--- src/rtl/adc_trigger_capture.sv ---
// Captures DEPTH delayed ADC samples on a rising threshold crossing and streams them as bytes.
// Latency: tx_valid one cycle after SEND entry, then 1 byte/cycle; ADC_CAPTURE_TIMESTAMP_EN adds a 4-byte trigger timestamp.
// Backpressure: tx_data/tx_valid held until tx_ready; capture itself never stalls.
module adc_trigger_capture #(
    parameter int         DATA_W = 14,
    parameter int         DEPTH  = 64,
    parameter logic [7:0] HEADER = 8'hA5
) (
    input  logic              clk,
    input  logic              rst_n,
    input  logic [DATA_W-1:0] adc_in,
    input  logic [DATA_W-1:0] delayed_in,
    input  logic [DATA_W-1:0] threshold,
    input  logic              arm,
    output logic              busy,
    output logic              done,
    output logic [7:0]        tx_data,
    output logic              tx_valid,
    input  logic              tx_ready
);
    localparam int AW = $clog2(DEPTH);
`ifdef ADC_CAPTURE_TIMESTAMP_EN
    localparam int PRE_N = 5;
`else
    localparam int PRE_N = 1;
`endif
    localparam int NBYTES = 2 * DEPTH + PRE_N;
    localparam int BW     = $clog2(NBYTES + 1);
    localparam logic [AW-1:0] W_LAST = AW'(DEPTH - 1);
    localparam logic [BW-1:0] B_LAST = BW'(NBYTES);
    localparam logic [BW-1:0] B_PRE  = BW'(PRE_N);

    typedef enum logic [1:0] {IDLE, ARMED, CAPTURE, SEND} state_t;

    state_t            state;
    logic [DATA_W-1:0] mem [DEPTH];
    logic [DATA_W-1:0] prev_sample;
    logic [DATA_W-1:0] rd_dat;
    logic [AW-1:0]     wptr;
    logic [AW-1:0]     rptr;
    logic [BW-1:0]     bidx;
    logic              trig;
    logic              mem_we;
    logic              load;
    logic [7:0]        nxt_byte;

    assign trig   = (prev_sample <= threshold) && (adc_in > threshold);
    assign mem_we = (state == ARMED && trig) || (state == CAPTURE);
    // bidx counts bytes already placed in tx_data; a new one loads whenever the slot is free
    assign load   = (state == SEND) && (bidx != B_LAST) && (!tx_valid || tx_ready);

    // Read is registered and only advances on a load, so rd_dat always holds the sample being sent
    always_ff @(posedge clk) begin
        if (mem_we)
            mem[wptr] <= delayed_in;
        if (load)
            rd_dat <= mem[rptr];
    end

`ifdef ADC_CAPTURE_TIMESTAMP_EN
    logic [31:0] ts_cnt;
    logic [31:0] ts_lat;

    always_ff @(posedge clk or negedge rst_n) begin
        if (!rst_n) begin
            ts_cnt <= '0;
            ts_lat <= '0;
        end else begin
            ts_cnt <= ts_cnt + 32'd1;
            if (state == ARMED && trig)
                ts_lat <= ts_cnt;
        end
    end
`endif

    always_comb begin
        nxt_byte = HEADER;
        if (bidx >= B_PRE)
            // PRE_N is odd, so an odd byte index is the high byte of a sample
            nxt_byte = bidx[0] ? {2'b00, rd_dat[13:8]} : rd_dat[7:0];
`ifdef ADC_CAPTURE_TIMESTAMP_EN
        else begin
            case (bidx[2:0])
                3'd1:    nxt_byte = ts_lat[31:24];
                3'd2:    nxt_byte = ts_lat[23:16];
                3'd3:    nxt_byte = ts_lat[15:8];
                3'd4:    nxt_byte = ts_lat[7:0];
                default: nxt_byte = HEADER;
            endcase
        end
`endif
    end

    always_ff @(posedge clk or negedge rst_n) begin
        if (!rst_n) begin
            state       <= IDLE;
            busy        <= 1'b0;
            done        <= 1'b0;
            tx_valid    <= 1'b0;
            tx_data     <= 8'h00;
            wptr        <= '0;
            rptr        <= '0;
            bidx        <= '0;
            prev_sample <= '0;
        end else begin
            prev_sample <= adc_in;
            done        <= 1'b0;
            case (state)
                IDLE: begin
                    if (arm) begin
                        state <= ARMED;
                        busy  <= 1'b1;
                        wptr  <= '0;
                    end
                end
                ARMED: begin
                    if (trig) begin
                        state <= CAPTURE;
                        wptr  <= AW'(1);
                    end
                end
                CAPTURE: begin
                    wptr <= wptr + 1'b1;
                    if (wptr == W_LAST) begin
                        state <= SEND;
                        rptr  <= '0;
                        bidx  <= '0;
                    end
                end
                SEND: begin
                    if (load) begin
                        tx_valid <= 1'b1;
                        tx_data  <= nxt_byte;
                        bidx     <= bidx + 1'b1;
                        if (bidx >= B_PRE && bidx[0])
                            rptr <= rptr + 1'b1;
                    end else if (tx_valid && tx_ready) begin
                        // nothing left to load, so this acceptance was the final byte
                        tx_valid <= 1'b0;
                        done     <= 1'b1;
                        busy     <= 1'b0;
                        state    <= IDLE;
                    end
                end
                default: state <= IDLE;
            endcase
        end
    end
endmodule

--- config.mk ---
export PLATFORM = ihp-sg13g2
export DESIGN_NAME = adc_trigger_capture
export DESIGN_NICKNAME = d
export VERILOG_FILES = /design/src/rtl/adc_trigger_capture.sv
export SDC_FILE = /design/constraint.sdc
export NUM_CORES = 1
export LEC_CHECK = 0
export BUFFER_PORTS_ARGS = -buffer_cell sg13g2_buf_2
export CORE_UTILIZATION = 24
export DETAILED_ROUTE_END_ITERATION = 8
export PLACE_DENSITY = 0.48
export REMOVE_ABC_BUFFERS = 1
export SLEW_MARGIN = 5
export SYNTH_ARGS = -nofsm -noshare
export SYNTH_HDL_FRONTEND = slang
export SYNTH_SLANG_ARGS = --single-unit
--- constraint.sdc ---
create_clock -name clk -period 2.1 [get_ports clk]
set_clock_uncertainty 0.2 [all_clocks]
set_input_delay 0.105 -clock clk [delete_from_list [all_inputs] [get_ports clk]]
set_output_delay 0.105 -clock clk [all_outputs]
set_load 0.03 [all_outputs]
# --- Word level (Yosys, flattened, before mapping) ---
# Memories as Yosys holds them, arrays and structs flattened. A register that Yosys moved wholly into a read port is not among the register bits.
# Cells that the tools add are included.
op_classes:
  addsub: 3
  n_mul: 0
  n_div: 0
  n_lt_le_gt_ge: 3
  eq_ne: 12
  shift: 0
  muxes: 28
  n_bitwise: 0
  reduce_logical: 21
ops:
  columns: ["op", "count"]
  rows:
  - ["8-bit two-way mux", 4]
  - ["6-bit two-way mux", 5]
  - ["6-bit case mux with 3 select lines", 1]
  - ["8-bit case mux with 2 select lines", 1]
  - ["14-bit > comparator", 1]
  - ["14-bit <= comparator", 1]
  - ["6-bit by 1-bit adder with 6-bit output, second input constant", 2]
  - ["6-bit case mux with 2 select lines", 1]
  - ["2-bit two-way mux", 5]
  - ["1-bit two-way mux", 9]
  - ["8-bit by 1-bit adder with 8-bit output, second input constant", 1]
  - ["8-bit by 1-bit >= comparator with 1-bit output, second input constant", 1]
  - ["2-bit inequality test, second input constant", 4]
  - ["8-bit inequality test, second input constant", 1]
  - ["2-bit case mux with 4 select lines", 1]
  - ["4-bit AND reduction", 2]
  - ["6-bit equality test, second input constant", 1]
  - ["1-bit logical AND", 6]
  - ["2-bit by 1-bit inequality test with 1-bit output, second input constant", 3]
  - ["3-bit AND reduction", 2]
  - ["2-bit nonzero test", 3]
  - ["5-bit AND reduction", 1]
  - ["2-bit equality test, second input constant", 2]
  - ["2-bit AND reduction", 2]
  - ["other kinds (6)", 7]
totals:
  reg_bits: 47
  latchBits: 0
  mem_bits_rw: 896
  romBits: 0
  inputBits: 46
  out_inout_bits: 11
  word_cells: 77
  n_memories: 1
memory_table:
  columns: ["memory", "words", "width", "rd", "rd_ports_with_merged_regs", "wr", "line_no", "source"]
  rows:
  - ["mem", 64, 14, 1, 1, 1, "36", "logic [DATA_W-1:0] mem [DEPTH];"]

# --- Depth between registers and ports, before layout ---
# Gate-level depths: netlist (run 1).
depth:
  ltp_word: 6
  depth_mapped: 13
  depth_no_buf: 8

# --- Least setup slack after synthesis (run 1) ---
# Ideal clock, no wire load.
synth_timing:
  path_kind: "reg-to-reg"
  startpoint: "reg rptr[0]"
  endpoint: "reg rd_dat[10], read port of mem"
  setup_ps: 122
  t_arrival_ps: 1506
  required_time_ps: 1778
  setup_slack_ps: 272
  stages_incl_launch_ff: 8
  path_buffers: 3
  period_less_slack_ps: 1828
  cell_sequence: "dfrbpq_1 > buf_1 > buf_1 > buf_1 > mux4_1 > mux4_1 > mux4_1 > mux2_1"
synth_lines:
  columns: ["item", "line_no", "source"]
  rows:
  - ["start, declared", "40", "logic [AW-1:0] rptr;"]
  - ["start signal, assigned", "136", "rptr <= rptr + 1'b1;"]
  - ["end, declared", "38", "logic [DATA_W-1:0] rd_dat;"]

# --- Final worst setup path (run 1) ---
layout_timing:
  startpoint: "reg prev_sample[1]"
  endpoint: "mem mem[44][3]"
layout_via:
  elab_chain_cells: 6
layout_lines:
  columns: ["item", "line_no", "source"]
  rows:
  - ["start, declared", "37", "logic [DATA_W-1:0] prev_sample;"]
  - ["start signal, assigned", "106", "prev_sample <= adc_in;"]
  - ["14-bit <= comparator", "47", "assign trig = (prev_sample <= threshold) && (adc_in > threshold);"]
  - ["1-bit logical AND", "47", null]
  - ["1-bit logical AND", "48", "assign mem_we = (state == ARMED && trig) || (state == CAPTURE);"]
  - ["1-bit logical OR", "48", null]
  - ["1-bit two-way mux", "54", "if (mem_we)"]
  - ["1-bit two-way mux (implied by the code)", "55", "mem[wptr] <= delayed_in;"]
  - ["end, declared", "36", null]
# No other way between the ends.

==> results of run 1 <==
==> worst paths after layout <==
check / start / end / depth (start not counted)
hold / removal: rd_dat[0]$_DFFE_PP_ / rd_dat[0]$_DFFE_PP_ / 2
setup / recovery: prev_sample[1]$_DFF_PN0_ / mem[44][3]$_DFFE_PP_ / 13
max in group asynchronous: rst_n / tx_data[2]$_DFFE_PN0P_ / 4
min in group asynchronous: rst_n / prev_sample[12]$_DFF_PN0_ / 2
hold reg to reg: rd_dat[0]$_DFFE_PP_ / rd_dat[0]$_DFFE_PP_ / 2
setup reg to reg: prev_sample[1]$_DFF_PN0_ / mem[44][3]$_DFFE_PP_ / 13
==> synth_stat cells (all sizes together) <==
cell type	count
nand3	13
nor2b	10
dfrbpq	957
nand2	71
a221oi	6
dlygate4sd2	20
nor4	7
nand4	6
tiehi	1
nor2	36
nor3	22
nand3b	6
mux4	291
a21oi	78
or2	4
and3	4
mux2	913
xnor2	15
nand2b	28
and4	1
a22oi	5
inv	27
a21o	12
xor2	2
buf	347
and2	27
o21ai	67
or3	1
==> cell type report <==
| class | instances | area, µm² |
|---|---|---|
| diodes | 1 | 5.44 |
| repair buffers | 711 | 9880 |
| clock buffers | 178 | 8050 |
| inverters | 27 | 147 |
| tie cells | 910 | 6600 |
| fillers | 22500 | 251000 |
| flip-flops and latches | 957 | 46900 |
| multi-input cells | 1625 | 31800 |
==> worst reg2reg max path, delay by kind of cell, from the launching register on <==
family          cells  stage delay (ns)
flops               1             0.20
mux                 1             0.13
simple gates        2             0.30
xor+xnor            1             0.10
buf+inv             6             0.70
compound gates      3             0.58
==> through the flow <==
| step | std cells | hold WS [ns] |
|---|---|---|
| floorplan | 3519 | -0.0628 |
| global route | 4408 | 0.0196 |
| CTS | 4396 | 0.0106 |
| global placement | 4155 | 0.0146 |
| finish | 4409 | 0.0836 |
| detailed placement | 4155 | 0.0152 |
==> state kept, by name, summed over array words and instances, names as in the netlist, 2 cells and up <==
signal and flops:
state 2, bidx 8, wptr 6, rptr 6
prev_sample 14, rd_dat 14, mem 896, tx_data 8
==> cell families (layout without fill, tap and decap cells) <==
group           Yosys count  count (layout)
compound gates          168             168
xor+xnor                 17              17
buf+inv                 394             916
flops                   957             957
mux                    1204            1204
other cells               1             911
simple gates            236             236
==> power by group through the flow <==
stage | Combinational [mW] | Clock, mW | Sequential [mW]
2_1_floorplan | 12.9 | 0 | 38.2
4_1_cts | 19.4 | 18.5 | 38.5
6_report | 19.0 | 18.3 | 38.4
3_3_place_gp | 19.2 | 0 | 38.6
3_5_place_dp | 19.2 | 0 | 38.7
5_1_grt | 20.6 | 19.3 | 39.1
==> what timing repair did <==
item | 4_1_cts | 5_1_grt
pin swaps | 17 | 9
hold endpoints to repair | 332 | 0
hold buffers | 44 | 0
setup buffers | 20 | 13
endpoints found under the setup margin | 725 | 907
gates resized for setup | 34 | 10
==> metal layers <==
| layer | vias to the layer above | global-route usage, % | wire (µm) |
|---|---|---|---|
| Metal5 | - | 0 | 0 |
| Metal4 | 0 | 0 | 1360 |
| Metal3 | 167 | 10.4 | 87600 |
| Metal2 | 12100 | 11.9 | 83900 |
| Metal1 | 13900 | - | - |
==> metrics.txt, run 1 <==
delay of the slowest cell on the worst path 0.36 ns; flops & latches, synth 957; root buffer selected by CTS buf_16; insertion delay to the later sink of the worst-skew pair 0.43 ns; initial core utilization 24.2%; Cell Chain, Critical Path xnor2_1 > nand4_1 > nor3_2 > a221oi_1 > buf_1 > a221oi_1 > buf_8 > buf_16 > o21ai_1 > buf_4 > buf_16 > buf_2 > mux2_1; XOR/XNOR Fraction of Synth Area 0.288%; leakage power 16500 nW; Finish-stage setup viols 734; largest net degree at the start of global routing 17; sequential area share after synthesis 54.8%; share of cells above drive strength 1 13.7%; Reg power frac 50.7%; post-place setup slack -0.193 ns; mux contribution to synthesized area 32.3%; wire length per cell 39.2 µm; gr usage total 5.54%; Pint 59.3 mW; Crit Path Category flip-flop to flip-flop; vias post-DR 26200; chip width 632 µm; Hold Vio Cnt, Final 0; 1st-iter DRT viols 945; vias in the first global route 29500; Yosys top cell area share 54.8%; Mapped Avg Cell Area 28.7 µm²; Rows 157; antenna violations before repair 10; Psw 16.4 mW; number of CTS-inserted buffers 169; core area 354000 µm²; io pins 57; most frequent cells in the layout dfrbpq_1, mux2_1, tiehi, buf_1, mux4_1; PwrDens 732 nW/µm²; combinational fraction of design power 25.1%; Die Y 632 µm; Area growth, synth to finish 20.9%; Sw Ratio 21.7%; final instance area 103000 µm²; DP HPWL 132000 µm; flop-to-flop setup slack -0.19 ns; RSZ-0062 raised after global routing true; clk sinks 957; Data required, critical path 2.21 ns; simple-gate portion of the synthesized area 2.40%; largest delay contributor family on the critical path buffers and inverters; vias per cell 5.94; global placement routability congestion 0.443; Max Cap Violations 0; n_taps 0; worst slew pin tran 0.410 ns; max-fanout violation count 1; wirelength, routed 173000 µm; first-pass GRT wire length 248000 µm; Compound-Gate Fraction of Synth Area 2.15%; DRC 0; worst min-delay path category flip-flop to flip-flop; Mapped Cells 2977; Reg clk slew, reported paths 0.03 ns; Setup TNS -38.89 ns; worst vdd ir 0.00908 V; critical path arrival 2.40 ns; outcome complete, but fails checks; largest family of logic cells by synthesized area multiplexers; Final ANT Viol Nets 0; Worst Slack Setup Final -0.188 ns; IO buf count 56; gr ovfl total 0; mapped cell area 85500 µm²; dpl cell area 94000 µm²; largest fanout on the critical path 8; Netlist cell types 36; DR pass1 iterations 5; crit start category flip-flop; synth top area cells dfrbpq_1, mux2_1, mux4_1; FMAX 437 MHz; Max stage delay cell, worst path a221oi_1; H-tree lvl count 5; Finished Core Util 29.2%; Max Buffers Root-to-Sink 4; commonest non-fill, non-tap cell in the layout dfrbpq_1; clock share of power 24.2%; cell taking the most area after synthesis dfrbpq_1; Tmin final 2.29 ns; nature of the critical path endpoint flip-flop; failing checks max-fanout violations, negative setup slack; final-stage net count 4447; fin. max-slew vios 0; CTS tree done; WP buf/inv 6; period utilisation layout 109%; total power 75.7 mW; Synth Warn # 1; die area 399000 µm²; Slew HR 83.6%
(Power assumes the default switching activity.)
==> run 2: changes to the inputs <==
--- a/config.mk
+++ b/config.mk
@@ -6,6 +6,7 @@
 export NUM_CORES = 1
 export LEC_CHECK = 0
 export BUFFER_PORTS_ARGS = -buffer_cell sg13g2_buf_2
+export CORE_ASPECT_RATIO = 1.4
 export CORE_UTILIZATION = 24
 export DETAILED_ROUTE_END_ITERATION = 8
 export PLACE_DENSITY = 0.48
==> run 2 against run 1 <==
The run still ends with max-fanout violations, negative setup slack unresolved. Hold slack better by 0.0086 ns. Cell area is 0.61% lower. Fmax is 6.0% higher. Wire length is 1.1% higher. Final cell count is 0.34% lower. Critical path depth is 2 higher. Total power is 1.1% lower. Worst setup slack better by 0.13 ns. Register-to-register slack better by 0.14 ns. Critical path type is now input port to flip-flop. Largest cell class unchanged.
==> metrics.txt, run 2 (synthesis gave the netlist of run 1 again) <==
outcome complete, but fails checks; failing checks max-fanout violations, negative setup slack; Max Cap Violations 0; Hold Vio Cnt, Final 0; Cell Chain, Critical Path dlygate4sd3_1 > buf_2 > xnor2_1 > nand4_1 > nor4_1 > buf_2 > a22oi_1 > nand2_1 > a221oi_1 > buf_8 > buf_8 > o21ai_1 > buf_2 > buf_16 > mux2_1; Largest regs mem: 896 flops, prev_sample: 14 flops, rd_dat: 14 flops; initial core utilization 24.1%; Reg clk slew, reported paths 0.02 ns; IO buf count 56; Min Hold Slack 0.0923 ns; Max Buffers Root-to-Sink 4; placed cells 4109; largest net degree at the start of global routing 17; worst min-delay path category flip-flop to flip-flop; largest fanout on the critical path 8; antenna violations before repair 3; WP buf/inv 7; DP HPWL 134000 µm; 1st-iter DRT viols 1109; RSZ-0062 raised after global routing true; worst hold start rd_dat[0]$_DFFE_PP_; DRC 0; commonest non-fill, non-tap cell in the layout dfrbpq_1; critical path arrival 2.25 ns; total power 74.9 mW; Die Y 741 µm; Tmin final 2.16 ns; core area 354000 µm²; Crit Path Category input port to flip-flop; vias in the first global route 29100; n_taps 0; global placement routability congestion 0.446; wire length per cell 39.8 µm; nature of the critical path endpoint flip-flop; DR pass1 iterations 4; root buffer selected by CTS buf_16; Top reg by flops mem; worst slew pin tran 0.401 ns; Max stage delay cell, worst path dlygate4sd3_1; Rows 186; vias post-DR 26400; first-pass GRT wire length 249000 µm; insertion delay to the later sink of the worst-skew pair 0.43 ns; gr ovfl total 0; most frequent cells in the layout dfrbpq_1, mux2_1, tiehi, buf_1, mux4_1; leakage power 16500 nW; Critical Path Source adc_in[5]; Worst Slack Setup Final -0.0588 ns; vias per cell 6.00; chip width 540 µm; Finished Core Util 29.0%; Final ANT Viol Nets 0; final std cells w/o fill 4394; CTS tree done; crit start category input port; max-fanout violation count 1; post-place setup slack -0.211 ns; FMAX 463 MHz; final-stage net count 4431; period utilisation layout 103%; max FFs per register 896; Metal2 Routed Length 103000 µm; Finish-stage setup viols 180; clk sinks 957; DR WL Metal4 1410 µm; share of cells above drive strength 1 13.3%; delay of the slowest cell on the worst path 0.36 ns; H-tree lvl count 5; routed wl Metal3 70800 µm; worst vdd ir 0.0107 V; Area growth, synth to finish 20.1%; flop-to-flop setup slack -0.05 ns; die area 400000 µm²; Data required, critical path 2.19 ns; largest delay contributor family on the critical path buffers and inverters; io pins 57; Slew HR 84.0%; wirelength, routed 175000 µm; Most common cell on crit path buf_2; reg-to-reg startpoint prev_sample[10]$_DFF_PN0_; fin. max-slew vios 0; number of CTS-inserted buffers 169; PwrDens 729 nW/µm²; gr usage total 5.57%
[run 2: cell count changes in the layout (fill, tap and decap cells not counted), moves of 2 or more]
cell	change
buf_4	-25
buf_16	-15
buf_8	+11
buf_1	+5
buf_2	+4
dlygate4sd3_1	+4
dfrbpq_1	-2
dfrbpq_2	+2
[run 2: power by group]
group          internal [mW]  switching (mW)
logic                   10.9            7.20
clock network           12.3            6.02
registers               35.7            2.79
[run 2: path summary, 6_finish.rpt]
check | end | depth (start not counted)
worst max-delay path | mem[39][0]$_DFFE_PP_ | 15
worst min-delay path | rd_dat[0]$_DFFE_PP_ | 2
worst max register to register | mem[39][0]$_DFFE_PP_ | 12
worst min register to register | rd_dat[0]$_DFFE_PP_ | 2
max in group asynchronous | bidx[5]$_DFFE_PN0P_ | 4
min in group asynchronous | prev_sample[1]$_DFF_PN0_ | 3
[run 2: through the flow]
| stage | setup TNS, ns | area, µm² |
|---|---|---|
| floorplan | -1185.11 | 85400 |
| global placement | -57.72 | 92400 |
| detailed placement | -40.89 | 92400 |
| CTS | -23.39 | 102000 |
| global route | -72.12 | 103000 |
| finish | -2.90 | 103000 |
[run 2: routing by layer]
layer / part of all wire [%] / global-route usage [%]
Metal3: 41 / 8.31
Metal5: 0.0097 / 0
Metal4: 0.81 / 0.0122
Metal2: 59 / 14.5
[run 2: repair_timing]
item,CTS,global route
setup endpoints to repair,412,877
gates resized for setup,85,41
endpoints found under the hold margin,393,9
hold buffers,46,2
pin swaps,34,27
setup buffers,27,39
[run 2: cell type report]
type	instances	area (µm²)
Timing Repair Buffer	695	9240
Sequential cell	957	46900
Clock buffer	178	8050
Tie cell	910	6600
Multi-Input combinational cell	1625	31800
Antenna cell	2	10.9
Inverter	27	149
Fill cell	22600	252000
[run 2: tightest hold or removal path: cells and delay by family (launching register included)]
kind | cells | cell delay (ns)
AND/OR/NAND/NOR | 1 | 0.04
flip-flops | 1 | 0.18
AO/OA/AOI/OAI | 1 | 0.04
==> run 3: changes to the inputs <==
--- a/config.mk
+++ b/config.mk
@@ -11,6 +11,7 @@
 export DETAILED_ROUTE_END_ITERATION = 8
 export PLACE_DENSITY = 0.48
 export REMOVE_ABC_BUFFERS = 1
+export SETUP_SLACK_MARGIN = 0.4
 export SLEW_MARGIN = 5
 export SYNTH_ARGS = -nofsm -noshare
 export SYNTH_HDL_FRONTEND = slang
==> run 3 against run 2 <==
The run still ends with max-fanout violations, negative setup slack unresolved. Worst setup slack worse by 0.0046 ns. Fmax fell by 0.21%. Via count grew 0.79%. Die area stayed put. First-iteration DRC count increased by 2.5%. Sequential cell count unchanged. Utilization grew 0.51 points. Non-clock buffer count grew 39. Critical path depth is 1 lower. Critical path type is now flip-flop to flip-flop. Critical endpoint unchanged.
==> metrics.txt, run 3 (synthesis gave the netlist of run 1 again) <==
outcome complete, but fails checks; failing checks max-fanout violations, negative setup slack; clk sinks 957; gr usage total 5.61%; initial core utilization 24.1%; Area growth, synth to finish 22.3%; Crit Path Category flip-flop to flip-flop; Max Buffers Root-to-Sink 4; multi-input logic area 31900 µm²; Rows 186; FMAX 462 MHz; largest fanout on the critical path 8; reg-to-reg startpoint prev_sample[10]$_DFF_PN0_; io pins 57; H-tree lvl count 5; most frequent cells in the layout dfrbpq_1, mux2_1, tiehi, buf_1, mux4_1; worst slew pin tran 0.448 ns; Fillers 22500; max FFs per register 896; DR pass1 iterations 4; PwrDens 724 nW/µm²; final-stage net count 4470; cells on worst reg2reg path 14; vias per cell 6.00; Worst Hold End rd_dat[0]$_DFFE_PP_; IO buf count 56; delay of the slowest cell on the worst path 0.28 ns; CTS tree done; Sequential cell area 46900 µm²; Max Cap Violations 0; Reg clk slew, reported paths 0.03 ns; Final ANT Viol Nets 0; chip width 540 µm; Finish-stage setup viols 207; first-pass GRT wire length 251000 µm; worst hold start rd_dat[0]$_DFFE_PP_; DP HPWL 134000 µm; crit start category flip-flop; wirelength, routed 176000 µm; global placement routability congestion 0.446; Tmin final 2.16 ns; antenna violations before repair 2; largest net degree at the start of global routing 17; critical path arrival 2.26 ns; worst min-delay path category flip-flop to flip-flop; dpl cell area 92400 µm²; Finished Core Util 29.5%; core area 354000 µm²; Setup TNS -4.38 ns; final instance area 105000 µm²; Most common cell on crit path buf_2; Hold Vio Cnt, Final 0; WP buf/inv 6; Metal2 Routed Length 103000 µm; DRC 0; number of CTS-inserted buffers 169; commonest non-fill, non-tap cell in the layout dfrbpq_1; Worst Slack Setup Final -0.0633 ns; fin. max-slew vios 0; Data required, critical path 2.19 ns; Slew HR 82.1%; Top reg by flops mem; root buffer selected by CTS buf_16; Max stage delay cell, worst path a221oi_1; ant diodes 0; share of cells above drive strength 1 14.2%; vias post-DR 26600; DR WL Metal4 1190 µm; RSZ-0062 raised after global routing true; n_taps 0; largest delay contributor family on the critical path buffers and inverters; insertion delay to the later sink of the worst-skew pair 0.43 ns; 1st-iter DRT viols 1137; worst vdd ir 0.0232 V; leakage power 16500 nW; end of the worst register-to-register path mem[39][0]$_DFFE_PP_; routed wl Metal3 71200 µm; total power 75.7 mW; Die Y 741 µm; vias in the first global route 29300; die area 400000 µm²; gr ovfl total 0; flop-to-flop setup slack -0.06 ns; wire length per cell 39.7 µm; period utilisation layout 103%; Cell Chain, Critical Path nand2b_1 > a21oi_2 > nor4_2 > buf_2 > nand3_1 > buf_2 > or2_1 > a221oi_1 > buf_8 > buf_8 > o21ai_1 > buf_2 > buf_16 > mux2_1; nature of the critical path endpoint flip-flop; max-fanout violation count 1; Largest regs mem: 896 flops, prev_sample: 14 flops, rd_dat: 14 flops; hold path cells 2
==> run 3: cell types whose count changed in the layout (fill, tap and decap cells not counted), moves of 2 or more <==
cell | previous run | this run
a21oi_1 | 34 | 27
buf_1 | 304 | 302
buf_8 | 151 | 159
antennanp | 2 | 0
buf_2 | 125 | 129
buf_16 | 196 | 233
a21oi_2 | 44 | 51
buf_4 | 49 | 41
==> run 3: worst max path at each step <==
stage,depth (start not counted),from,to,slack (ns)
global placement,14,threshold[5],mem[38][11]$_DFFE_PP_,-0.25
CTS,13,prev_sample[10]$_DFF_PN0_,mem[15][8]$_DFFE_PP_,-0.13
finish,14,prev_sample[10]$_DFF_PN0_,mem[39][0]$_DFFE_PP_,-0.06
floorplan,6,rptr[0]$_DFFE_PN0P_,rd_dat[6]$_DFFE_PP_,-6.23
detailed placement,14,threshold[5],mem[38][7]$_DFFE_PP_,-0.21
global route,13,prev_sample[6]$_DFF_PN0_,mem[15][8]$_DFFE_PP_,-0.22
==> run 3: power by group <==
part	internal, mW	total, mW	switching [mW]
logic	11.5	18.9	7.35
clock network	12.3	18.3	6.02
registers	35.7	38.5	2.80
total	59.5	75.7	16.2
==> run 3: area by class of cell <==
type	instances	share of cell area, %
Sequential cell	957	44.8
Timing Repair Buffer	734	10.5
Inverter	27	0.142
Clock buffer	178	7.70
Tie cell	910	6.32
Multi-Input combinational cell	1625	30.5
==> run 3: stage by stage <==
stage          std cells  hold WS (ns)  setup slack (ns)
6_report            4431        0.0902           -0.0633
5_1_grt             4431       0.00252            -0.219
4_1_cts             4395       0.00947            -0.133
3_5_place_dp        4109        0.0197            -0.211
3_3_place_gp        4109        0.0170            -0.247
2_1_floorplan       3519       -0.0628             -6.23
==> run 3: timing repair <==
| item | in CTS | in global routing |
|---|---|---|
| setup buffers | 62 | 34 |
| setup endpoints to repair | 928 | 939 |
| gates resized for setup | 216 | 38 |
| pin swaps | 43 | 22 |
| hold buffers | 46 | 2 |
| cloned | 0 | 0 |
| endpoints found under the hold margin | 393 | 9 |
==> run 3: metal layers <==
| layer | track usage (%) | share of wire [%] |
|---|---|---|
| Metal5 | 0 | 0.028 |
| Metal3 | 8.35 | 40 |
| Metal2 | 14.6 | 59 |
| Metal4 | 0.00306 | 0.67 |
==> run 3: worst min-delay path: stages, from the launching register on <==
cell and delay [ns]:
dfrbpq_1 0.18, nand2_1 0.04, o21ai_1 0.04
